===== src/rtl/gray_ptr_sync_mon.sv =====
// Gray-coded pointer synchroniser with a registered monitor stage: binary view,
// change pulse, modular step count and a sticky multi-bit-change error flag.
module gray_ptr_sync_mon #(
    parameter int ADDRSIZE = 4,
    parameter int STAGES   = 2,
    parameter int CHECK_EN = 1
) (
    input  logic                CLK,
    input  logic                RST,
    input  logic [ADDRSIZE:0]   ptr,
    input  logic                err_clr,
    output logic [ADDRSIZE:0]   q_ptr,
    output logic [ADDRSIZE:0]   q_bin,
    output logic                upd,
    output logic [ADDRSIZE:0]   step,
    output logic                err
);

    localparam int W = ADDRSIZE + 1;

    if (STAGES < 2 || STAGES > 4) begin : g_stages_bad
        $error("gray_ptr_sync_mon: STAGES must be in the range 2..4");
    end

    function automatic logic [W-1:0] gray2bin(input logic [W-1:0] g);
        logic [W-1:0] b;
        b[W-1] = g[W-1];
        for (int i = W - 2; i >= 0; i--) begin
            b[i] = b[i+1] ^ g[i];
        end
        return b;
    endfunction

    // True when more than one bit is set: clearing the lowest set bit leaves something.
    function automatic logic multi_bit(input logic [W-1:0] x);
        return (x & (x - 1'b1)) != '0;
    endfunction

    logic [STAGES-1:0][W-1:0] sync_q;

    always_ff @(posedge CLK or posedge RST) begin
        if (RST) begin
            sync_q <= '0;
        end else begin
            sync_q <= {sync_q[STAGES-2:0], ptr};
        end
    end

    assign q_ptr = sync_q[STAGES-1];

    logic [W-1:0] prev_q, q_bin_q, step_q;
    logic         upd_q, err_q;
    logic [W-1:0] bin_d, prev_bin, step_d;
    logic         upd_d, viol, err_d;

    always_comb begin
        bin_d    = gray2bin(q_ptr);
        prev_bin = gray2bin(prev_q);
        upd_d    = (q_ptr != prev_q);
        step_d   = bin_d - prev_bin;
        viol     = (CHECK_EN != 0) && multi_bit(q_ptr ^ prev_q);
        // A fresh violation outranks a clear request on the same edge.
        err_d    = viol | (err_q & ~err_clr);
    end

    always_ff @(posedge CLK or posedge RST) begin
        if (RST) begin
            prev_q  <= '0;
            q_bin_q <= '0;
            upd_q   <= 1'b0;
            step_q  <= '0;
            err_q   <= 1'b0;
        end else begin
            prev_q  <= q_ptr;
            q_bin_q <= bin_d;
            upd_q   <= upd_d;
            step_q  <= step_d;
            err_q   <= err_d;
        end
    end

    assign q_bin = q_bin_q;
    assign upd   = upd_q;
    assign step  = step_q;
    assign err   = err_q;

endmodule


===== config.mk =====
export PLATFORM = asap7
export DESIGN_NAME = gray_ptr_sync_mon
export DESIGN_NICKNAME = d
export VERILOG_FILES = /design/src/rtl/gray_ptr_sync_mon.sv
export SDC_FILE = /design/constraint.sdc
export NUM_CORES = 1
export LEC_CHECK = 0
export BUFFER_PORTS_ARGS = -buffer_cell BUFx2_ASAP7_75t_R
export CAP_MARGIN = 40
export CORE_MARGIN = 1
export CORE_UTILIZATION = 52
export CORNER = WC
export CTS_CLUSTER_SIZE = 20
export DETAILED_ROUTE_END_ITERATION = 8
export PLACE_DENSITY_LB_ADDON = 0.25
export RECOVER_POWER = 25
export SYNTH_ARGS = -nofsm -noshare
export SYNTH_HDL_FRONTEND = slang
export SYNTH_SLANG_ARGS = --single-unit

===== constraint.sdc =====
# times in ps, capacitances in fF
create_clock -name CLK -period 1682 [get_ports CLK]
set_clock_uncertainty 20 [all_clocks]
set_input_delay 84.1 -clock CLK [delete_from_list [all_inputs] [get_ports CLK]]
set_output_delay 84.1 -clock CLK [all_outputs]
set_load 1 [all_outputs]

==> results of run 1 <==
## worst min path at each step
stage	start	to	depth (start not counted)
after floorplan	ptr[0]	sync_q[0]	0
after global placement	sync_q[0]	q_ptr[0]	1
after detailed placement	sync_q[3]	q_ptr[3]	1
after CTS	ptr[0]	sync_q[0]	2
after global routing	ptr[1]	sync_q[1]	2
final	ptr[2]	sync_q[2]	2
## cell type report
cell class                      count  area, um^2  share of cell area [%]
Tap cell                           40        1.17                    5.67
Multi-Input combinational cell     32        4.69                    22.8
Timing Repair Buffer               31        2.26                    11.0
Sequential cell                    26        9.86                    47.9
Clock buffer                        3       0.219                    1.06
Tie cell                           26        1.14                    5.53
Inverter                           28        1.22                    5.96
## layer usage
metal	global-route usage (%)	wire [um]	vias to the layer above
M2	7.23	54	427
M4	2.21	19	13
M3	9.88	105	33
M7	0	0	-
M1	-	-	326
M6	0	0	0
M5	2.40	11	0
## what timing repair did
action	in CTS	in global routing
endpoints found under the hold margin	5	1
hold buffers	5	1
endpoints found under the setup margin	0	0
## metrics by stage
stage	instance area, um^2	hold WS, ps	worst slack (ps)	power [uW]	util [%]
floorplan	17.4	45.2	1063	24.3	-
global placement	19.9	47.6	1056	27.0	66.3
CTS	20.5	4.79	1039	32.2	68.2
global route	20.6	0.0109	1024	33.2	68.4
detailed placement	19.9	49.0	1043	27.1	66.3
finish	20.6	6.04	1041	31.9	68.4
## sequential cells by signal, indices dropped and copies added (netlist names)
signal  count
err         1
prev_q      5
q_bin       4
q_ptr       5
step        5
sync_q      5
upd         1
## worst max-delay path, cell delays in order (launching register included)
cell and delay, ps:
DFFASRHQNx1 116, XNOR2x1 53, XNOR2x2 71, XOR2x2 53, XOR2x1 48, NOR2x1 26
FAx1 56, MAJx2 58, OA21x2 36, AO21x1 35, XOR2x2 49
## placed cells by master, fill, tap and decap left out, types with 2 or more instances in the layout
cell type	instances
TIEHIx1	26
XNOR2x1	2
MAJx2	3
AND2x2	2
DFFASRHQNx1	26
BUFx2	34
XNOR2x2	12
INVx1	28
XOR2x2	4
FAx1	2
## power breakdown
part	internal, uW	switching [uW]
combinational	5.85	4.70
clock	1.45	3.78
sequential	15.2	0.844
## logic make-up after synthesis
logic type      Yosys count
buf+inv                  34
simple gates              5
other cells               1
compound gates            3
xor+xnor                 19
flops                    26
fa+ha+maj                 5
==> flow_metrics.tcl, run 1 <==
set metrics [dict create \
    wl_per_cell_um 1.02 \
    vias 799 \
    regToRegStartpoint "prev_q[4]" \
    first_iter_violations 23 \
    grt_use_total_pct 4.43 \
    initial_core_util_pct 54.1 \
    synth_commonest_cells "INVx1 (28), DFFASRHQNx1 (26), XNOR2x2 (12)" \
    clockRootBuffer "BUFx2" \
    yosys_warnings 1 \
    cts_htree_levels 1 \
    die_height_um 7.59 \
    fillCellCount 151 \
    grt.overflow.total 0 \
    required_ps 1713 \
    r2r_setup_slack_ps 1041 \
    fin_nets 158 \
    area_growth_pct 26.5 \
    fin_crit_sh_pct 38.1 \
    grt_pass1_wl_um 330 \
    outcome "completed" \
    dp_hpwl_um 161 \
    drive_gt1_share_pct 39.0 \
    cts_setup_buffers 0 \
    dr.pass1.iters 2 \
    rsz0062_at_grt "no" \
    yosysMostFrequentCell "INVx1" \
    synth_comb_area_leader "XOR/XNOR gates" \
    dp.cells 177 \
    antenna_left 0 \
    clkTransAtPathRegs_ps 62 \
    pin_count 25 \
    grt_max_degree 27 \
    fp.dieW_um 7.59 \
    fp.coreArea_um2 30.0 \
    routed_wl_um 190 \
    fmax_ghz 1.56 \
    diodes 0 \
    startpoint "prev_q[4]" \
    syn_area_per_cell_um2 0.175 \
    tns_ps 0 \
    r2r_end "step[4]" \
    syn_area_um2 16.3 \
    synth_top_cell_by_area "DFFASRHQNx1" \
    synth_compound_area_share_pct 2.24 \
    hold_class "in -> reg" \
    vias_per_cell 4.30 \
    tightest_slew_ps 161 \
    clock_latency_ps 72 \
    hold_violations 0 \
    yosys.area_share.xor_xnor_pct 19.0 \
    endpoint "step[4]" \
    synthSimpleGateAreaFrac_pct 2.69 \
    start_kind "flip-flop" \
    ys.flop_type "DFFASRHQNx1" \
    numCtsBuffers 3 \
    cts_resized 0 \
    r2r_cells 10 \
    worstPathMaxFanout 4 \
    synth_top_area_share_pct 60.6 \
    synthAdderAreaFrac_pct 4.93 \
    worst_setup_path_end_kind "flip-flop" \
    p_per_area_nw_per_um2 1550 \
    synth_area_leaders "DFFASRHQNx1 (61%), XNOR2x2 (12%), INVx1 (7.5%), XOR2x2 (3.9%), BUFx2 (2.7%)" \
    route.detailed.drc 0 \
    synthCells 93 \
    numClockSinks 26 \
    ys_seq_area_share_pct 60.6 \
    grt_pass1_vias 802 \
    cp.arrival_ps 672 \
    ir_worst_vdd_v 0.000972 \
    rows 20 \
    synth_cell_types 17 \
    p_leak_uw 0.155 \
    ys_ff_latch 26 \
    drv_cap 0 \
    cts_buffer_depth 2 \
    numPortBuffers 24 \
    async_reset_ff_share_pct 100 \
    final_cells 186 \
    cts_tree "built" \
    crit_type "reg -> reg" \
    period_minus_slack_ps 641 \
    max_slew_margin_pct 49.7 \
    die_area_um2 57.6 \
    drv_slew 0 \
    gp_congestion 0.470 \
    setup_viol 0 \
]
No activity file was read; power rests on OpenSTA's default activity.
==> inputs of run 2 (changes only) <==
--- a/config.mk
+++ b/config.mk
@@ -5,6 +5,7 @@
 export SDC_FILE = /design/constraint.sdc
 export NUM_CORES = 1
 export LEC_CHECK = 0
+export ABC_AREA = 1
 export BUFFER_PORTS_ARGS = -buffer_cell BUFx2_ASAP7_75t_R
 export CAP_MARGIN = 40
 export CORE_MARGIN = 1
==> constraint.sdc (replaced) <==
# times in ps, capacitances in fF
create_clock -name CLK -period 610 [get_ports CLK]
set_clock_uncertainty 20 [all_clocks]
set_input_delay 30.5 -clock CLK [delete_from_list [all_inputs] [get_ports CLK]]
set_output_delay 30.5 -clock CLK [all_outputs]
set_load 1 [all_outputs]
==> run 2 against run 1 <==
  * Largest power group unchanged
  * Cell count up 26%
  * Combinational power rose to 2.5 times the previous value
  * Critical path depth is 1 higher
  * Global-route usage is 1.4 points higher
  * First-iteration DRC count stayed put
  * Sequential share of layout area decreased by 7.3 points
  * Critical path type unchanged
  * Count of clock-buffer cells in the layout is the same
  * Highest routed layer unchanged
  * Non-clock buffer count up 16
==> flow_metrics.tcl, run 2 <==
set metrics [dict create \
    outcome "completed" \
    hold_class "in -> async" \
    power_frac_seq_pct 48.6 \
    grt.overflow.total 0 \
    drv_cap 0 \
    die_area_um2 63.9 \
    clockRootBuffer "BUFx2" \
    fmax_ghz 1.72 \
    cts_resized 0 \
    busiest_layer "M3" \
    power.switching_uw 27.8 \
    numPortBuffers 24 \
    diodes 0 \
    final_common_cell "BUFx2" \
    hold_violations 0 \
    initial_core_util_pct 55.5 \
    ctsHoldBuffers 21 \
    numCtsBuffers 3 \
    drive_gt1_share_pct 36.8 \
    worstPathMaxFanout 6 \
    first_iter_violations 23 \
    ys.flop_type "DFFASRHQNx1" \
    multiInputGateArea_um2 6.85 \
    start_kind "flip-flop" \
    yosys_warnings 1 \
    pin_count 25 \
    vias_per_cell 4.83 \
    async_reset_ff_share_pct 100 \
    fillCellCount 176 \
    final_cell_mix "BUFx2 (50), INVx1 (31), DFFASRHQNx1 (26), TIEHIx1 (26)" \
    grt_pass1_vias 1181 \
    tightest_slew_ps 165 \
    regArea_um2 9.86 \
    grt_pass1_wl_um 487 \
    design_area_um2 24.3 \
    syn_area_um2 18.7 \
    crit_type "reg -> reg" \
    area_growth_pct 30.0 \
    tns_ps 0 \
    p_per_area_nw_per_um2 3480 \
    ys_seq_area_share_pct 52.8 \
    synth_top_area_share_pct 52.8 \
    cts_htree_levels 1 \
    cp.arrival_ps 619 \
    vias 1135 \
    required_ps 649 \
    drv_slew 0 \
    use_m3_pct 14.4 \
    m4_usage_pct 2.01 \
    r2r_cells 11 \
    max_slew_margin_pct 48.5 \
    placed_cell_area_um2 22.5 \
    period_minus_slack_ps 581 \
    die_height_um 7.99 \
    rows 21 \
    p_leak_uw 0.193 \
    routed_wl_um 266 \
    dp_hpwl_um 216 \
    gp_congestion 0.474 \
    numClockSinks 26 \
    synthCells 123 \
    m2_usage_pct 9.22 \
    synth_area_leaders "DFFASRHQNx1 (53%), INVx1 (7.3%), XOR2x2 (6.9%), AOI21x1 (5.0%), OAI21x1 (5.0%)" \
    clock_latency_ps 76 \
    route.detailed.drc 0 \
    fin_crit_sh_pct 95.2 \
    setup_viol 0 \
    antenna_left 0 \
    dr.pass1.iters 2 \
    yosysMostFrequentCell "INVx1" \
    combPwrFrac_pct 32.0 \
    fp.dieW_um 7.99 \
    ys_ff_latch 26 \
    clkTransAtPathRegs_ps 69 \
    cts_buffer_depth 2 \
    synth_cell_types 22 \
    clkPwrFrac_pct 19.5 \
    grt_max_degree 27 \
    cts_setup_buffers 0 \
    grt_use_total_pct 5.81 \
    switching_share_pct 32.8 \
    synth_top_cell_by_area "DFFASRHQNx1" \
    fin_nets 204 \
    cts_tree "built" \
    worst_setup_path_end_kind "flip-flop" \
    rsz0062_at_grt "no" \
    wl_per_cell_um 1.13 \
    ir_worst_vdd_v 0.00117 \
    syn_area_per_cell_um2 0.152 \
    power.internal_uw 56.6 \
    fp.coreArea_um2 33.7 \
    synth_commonest_cells "INVx1 (31), DFFASRHQNx1 (26)" \
]
[run 2: cell count changes after synthesis, moves of 3 or more]
cell / previous run / this run
NOR2x1: 1 / 8
AOI21x1: 0 / 8
OAI21x1: 0 / 8
MAJx2: 3 / 0
NAND2x2: 0 / 3
XOR2x2: 4 / 8
XNOR2x2: 12 / 2
NAND2x1: 1 / 8
INVx1: 28 / 31
[run 2: critical path, cell delays in order, from the launching register on]
cell,delay (ps)
DFFASRHQNx1,132
XOR2x2,77
NAND2x1,37
AOI21x1,27
OAI21x1,34
NAND2x2,24
INVx3,18
NOR2x2,16
FAx1,61
AOI22x1,30
AO21x1,39
XOR2x2,48
[run 2: power by group through the flow]
stage	clock network (uW)	registers, uW	logic [uW]
after floorplan	0	42.0	19.2
after global placement	0	42.1	25.0
after detailed placement	0	42.1	25.5
after CTS	16.7	41.1	27.3
after global routing	17.7	41.3	28.6
final	16.5	41.0	27.0
[run 2: metal layers]
| layer | share of wire, % | wire, um |
|---|---|---|
| M4 | 6.0 | 16 |
| M6 | 0 | 0 |
| M3 | 59 | 158 |
| M5 | 4.1 | 11 |
| M2 | 30 | 80 |
| M7 | 0 | 0 |
[run 2: worst paths after layout]
check | from | slack [ps] | endpoint
setup reg to reg | q_ptr[4] | 29 | step[4]
hold / removal | RST | 12 | prev_q[2]
max in group asynchronous | RST | 512 | q_bin[0]
hold reg to reg | sync_q[2] | 43 | q_ptr[2]
setup / recovery | q_ptr[4] | 29 | step[4]
min in group CLK | err_clr | 14 | err
[run 2: logic make-up after synthesis]
family	share of synthesized area, %
flip-flops	52.8
adder cells (fa/ha/maj)	2.19
buffers and inverters	10.3
AO/OA/AOI/OAI	11.9
other	0.234
AND/OR/NAND/NOR	13.0
XOR/XNOR	9.52
[run 2: area by class of cell]
| type | count | share of cell area, % |
|---|---|---|
| clock buffer | 3 | 0.901 |
| clock inverter | 1 | 0.300 |
| inverter | 33 | 6.13 |
| multi-input combinational | 57 | 28.2 |
| sequential | 26 | 40.6 |
| tap | 42 | 5.05 |
| tie | 26 | 4.68 |
| timing repair buffer | 47 | 14.1 |
[run 2: metrics by stage]
stage,std cells,setup slack [ps],total power (uW),hold slack [ps],utilization [%]
CTS,235,25.9,85.1,12.7,72.1
global route,235,4.29,87.6,11.0,72.1
floorplan,148,56.5,61.2,-8.36,-
finish,235,29.4,84.5,12.2,72.1
detailed placement,210,30.4,67.7,17.4,66.7
global placement,210,44.9,67.1,17.3,66.7
==> inputs of run 3 (changes only) <==
--- a/config.mk
+++ b/config.mk
@@ -5,10 +5,9 @@
 export SDC_FILE = /design/constraint.sdc
 export NUM_CORES = 1
 export LEC_CHECK = 0
-export ABC_AREA = 1
 export BUFFER_PORTS_ARGS = -buffer_cell BUFx2_ASAP7_75t_R
 export CAP_MARGIN = 40
-export CORE_MARGIN = 1
+export CORE_MARGIN = 2
 export CORE_UTILIZATION = 52
 export CORNER = WC
 export CTS_CLUSTER_SIZE = 20
==> run 3 against run 2 <==
  * Fmax down 2.4%
  * Final area down 6.4%
  * Cell count is 8.9% lower
  * Power rose by 15%
  * Via count fell by 15%
  * Largest power group unchanged
  * First-iteration DRC count is 17% lower
  * Setup slack got worse by 14 ps
  * Critical path type unchanged
  * Critical path depth decreased by 1
  * Wire length shrank 4.5%
==> flow_metrics.tcl, run 3 (same netlist as run 1, synthesis figures left out) <==
set metrics [dict create \
    start_kind "flip-flop" \
    placed_cell_area_um2 20.1 \
    dp_hpwl_um 198 \
    cp.arrival_ps 630 \
    ir_worst_vdd_v 0.00345 \
    r2r_end "step[4]" \
    cp.depth 10 \
    required_ps 645 \
    drive_gt1_share_pct 48.9 \
    finalWorstSetupSlack_ps 15.2 \
    slowest_delay_ps 109 \
    endpoint "step[4]" \
    fp.coreArea_um2 29.7 \
    top_layer "M5" \
    numCtsBuffers 3 \
    wl_per_cell_um 1.19 \
    design_area_um2 22.7 \
    cts_buffer_depth 2 \
    dr.pass1.iters 2 \
    cp_num_buf_inv 0 \
    gp_congestion 0.489 \
    p_per_area_nw_per_um2 4280 \
    die_height_um 9.59 \
    grt_pass1_vias 929 \
    clockRootBuffer "BUFx2" \
    fmax_ghz 1.68 \
    wl_m3_um 140 \
    drv_cap 0 \
    crit_slowest_cell "DFFASRHQNx1" \
    crit_chain "XNOR2x1 -> XNOR2x2 -> XOR2x2 -> XOR2x1 -> NOR2x1 -> FAx1 -> MAJx2 -> OA21x2 -> AO21x1 -> XOR2x2" \
    grt_use_total_pct 3.62 \
    fin_nets 185 \
    startpoint "prev_q[4]" \
    worstPathMaxFanout 4 \
    tightest_slew_ps 162 \
    route.m4.wl_um 25 \
    max_slew_margin_pct 49.5 \
    clkTransAtPathRegs_ps 64 \
    period_minus_slack_ps 595 \
    vias_per_cell 4.53 \
    cts_tree "built" \
    area_growth_pct 39.7 \
    die_area_um2 92.0 \
    fin_crit_sh_pct 97.5 \
    routed_wl_um 254 \
    p_leak_uw 0.185 \
    numClockSinks 26 \
    final_common_cell "BUFx2" \
    cts_htree_levels 1 \
    regToRegStartpoint "prev_q[4]" \
    antenna_left 0 \
    worst_setup_path_end_kind "flip-flop" \
    path_delay_family "XOR/XNOR gates" \
    initial_core_util_pct 54.7 \
    rsz0062_at_grt "no" \
    setup_viol 0 \
    final_cell_mix "BUFx2 (60), INVx1 (28), DFFASRHQNx1 (26), TIEHIx1 (26), XNOR2x2 (12)" \
    r2r_cells 10 \
    grt.overflow.total 0 \
    outcome "completed" \
    crit_type "reg -> reg" \
    hold_violations 0 \
    drv_slew 0 \
    path_common_cell "XOR2x2" \
    route.detailed.drc 0 \
    diodes 0 \
    grt_max_degree 27 \
    drt-m2-wl_um 78 \
    r2r_setup_slack_ps 15 \
    vias 970 \
    rows 20 \
    pin_count 25 \
    clock_latency_ps 74 \
    first_iter_violations 19 \
    fp.dieW_um 9.59 \
    hold_class "in -> async" \
    numPortBuffers 24 \
    grt_pass1_wl_um 420 \
    pre_cts_slack_ps -5.78 \
]
[run 3: changes by cell type in the layout (fill, tap and decap cells not counted), moves of 7 or more]
cell | before | now
XNOR2x2 | 2 | 12
BUFx2 | 50 | 60
AOI21x1 | 8 | 0
NAND2x1 | 8 | 1
OAI21x1 | 8 | 0
NOR2x1 | 8 | 1
[run 3: per-stage QoR]
| stage | utilization (%) | instances | hold slack (ps) | setup TNS [ps] | power, uW |
|---|---|---|---|---|---|
| after floorplan | - | 118 | -8.36 | -9.32 | 66.8 |
| after CTS | 73.9 | 204 | 1.72 | 0 | 96.6 |
| final | 76.4 | 214 | 13.0 | 0 | 97.2 |
| after global routing | 76.4 | 214 | 15.1 | 0 | 101 |
| after global placement | 67.6 | 180 | 17.3 | 0 | 75.1 |
| after detailed placement | 67.6 | 180 | 17.4 | -5.78 | 76.0 |
[run 3: worst register-to-register path: stages, from the launching register on]
cell	delay [ps]
DFFASRHQNx1	109
XNOR2x1	50
XNOR2x2	65
XOR2x2	47
XOR2x1	43
NOR2x1	29
FAx1	41
MAJx2	52
OA21x2	36
AO21x1	35
XOR2x2	50
[run 3: where the power goes]
| part | internal, uW | total, uW | leakage, uW | switching, uW |
|---|---|---|---|---|
| Combinational | 19.1 | 33.8 | 0.112 | 14.6 |
| Clock | 8.29 | 19.2 | 0.00613 | 10.9 |
| Sequential | 41.8 | 44.2 | 0.0661 | 2.31 |
[run 3: layer usage]
layer | up-vias | global-route usage [%]
M7 | - | 0
M6 | 0 | 0
M5 | 0 | 1.60
M4 | 14 | 1.98
M3 | 46 | 8.32
M2 | 531 | 5.70
M1 | 379 | -
[run 3: repair_timing]
| action | 4_1_cts | 5_1_grt |
|---|---|---|
| hold endpoints to repair | 32 | 6 |
| gates resized for setup | 1 | 0 |
| setup buffers | 2 | 4 |
| hold buffers | 18 | 6 |
| setup endpoints to repair | 1 | 1 |
| pin swaps | 2 | 5 |
[run 3: area by class of cell]
type	count	area, um^2
repair buffers	58	4.24
tie cells	26	1.14
well taps	40	1.17
clock buffers	4	0.394
multi-input cells	32	4.69
inverters	28	1.22
flip-flops and latches	26	9.86
fillers	151	7.03
[run 3: worst min-delay path by stage]
stage / start / slack [ps] / end / cells past startpoint
final: RST / 13 / q_ptr[2] / 4
after global routing: RST / 15 / q_ptr[2] / 4
after CTS: ptr[4] / 2 / sync_q[4] / 4
after detailed placement: ptr[4] / 17 / sync_q[4] / 1
after global placement: ptr[0] / 17 / sync_q[0] / 1
after floorplan: ptr[0] / -8 / sync_q[0] / 0
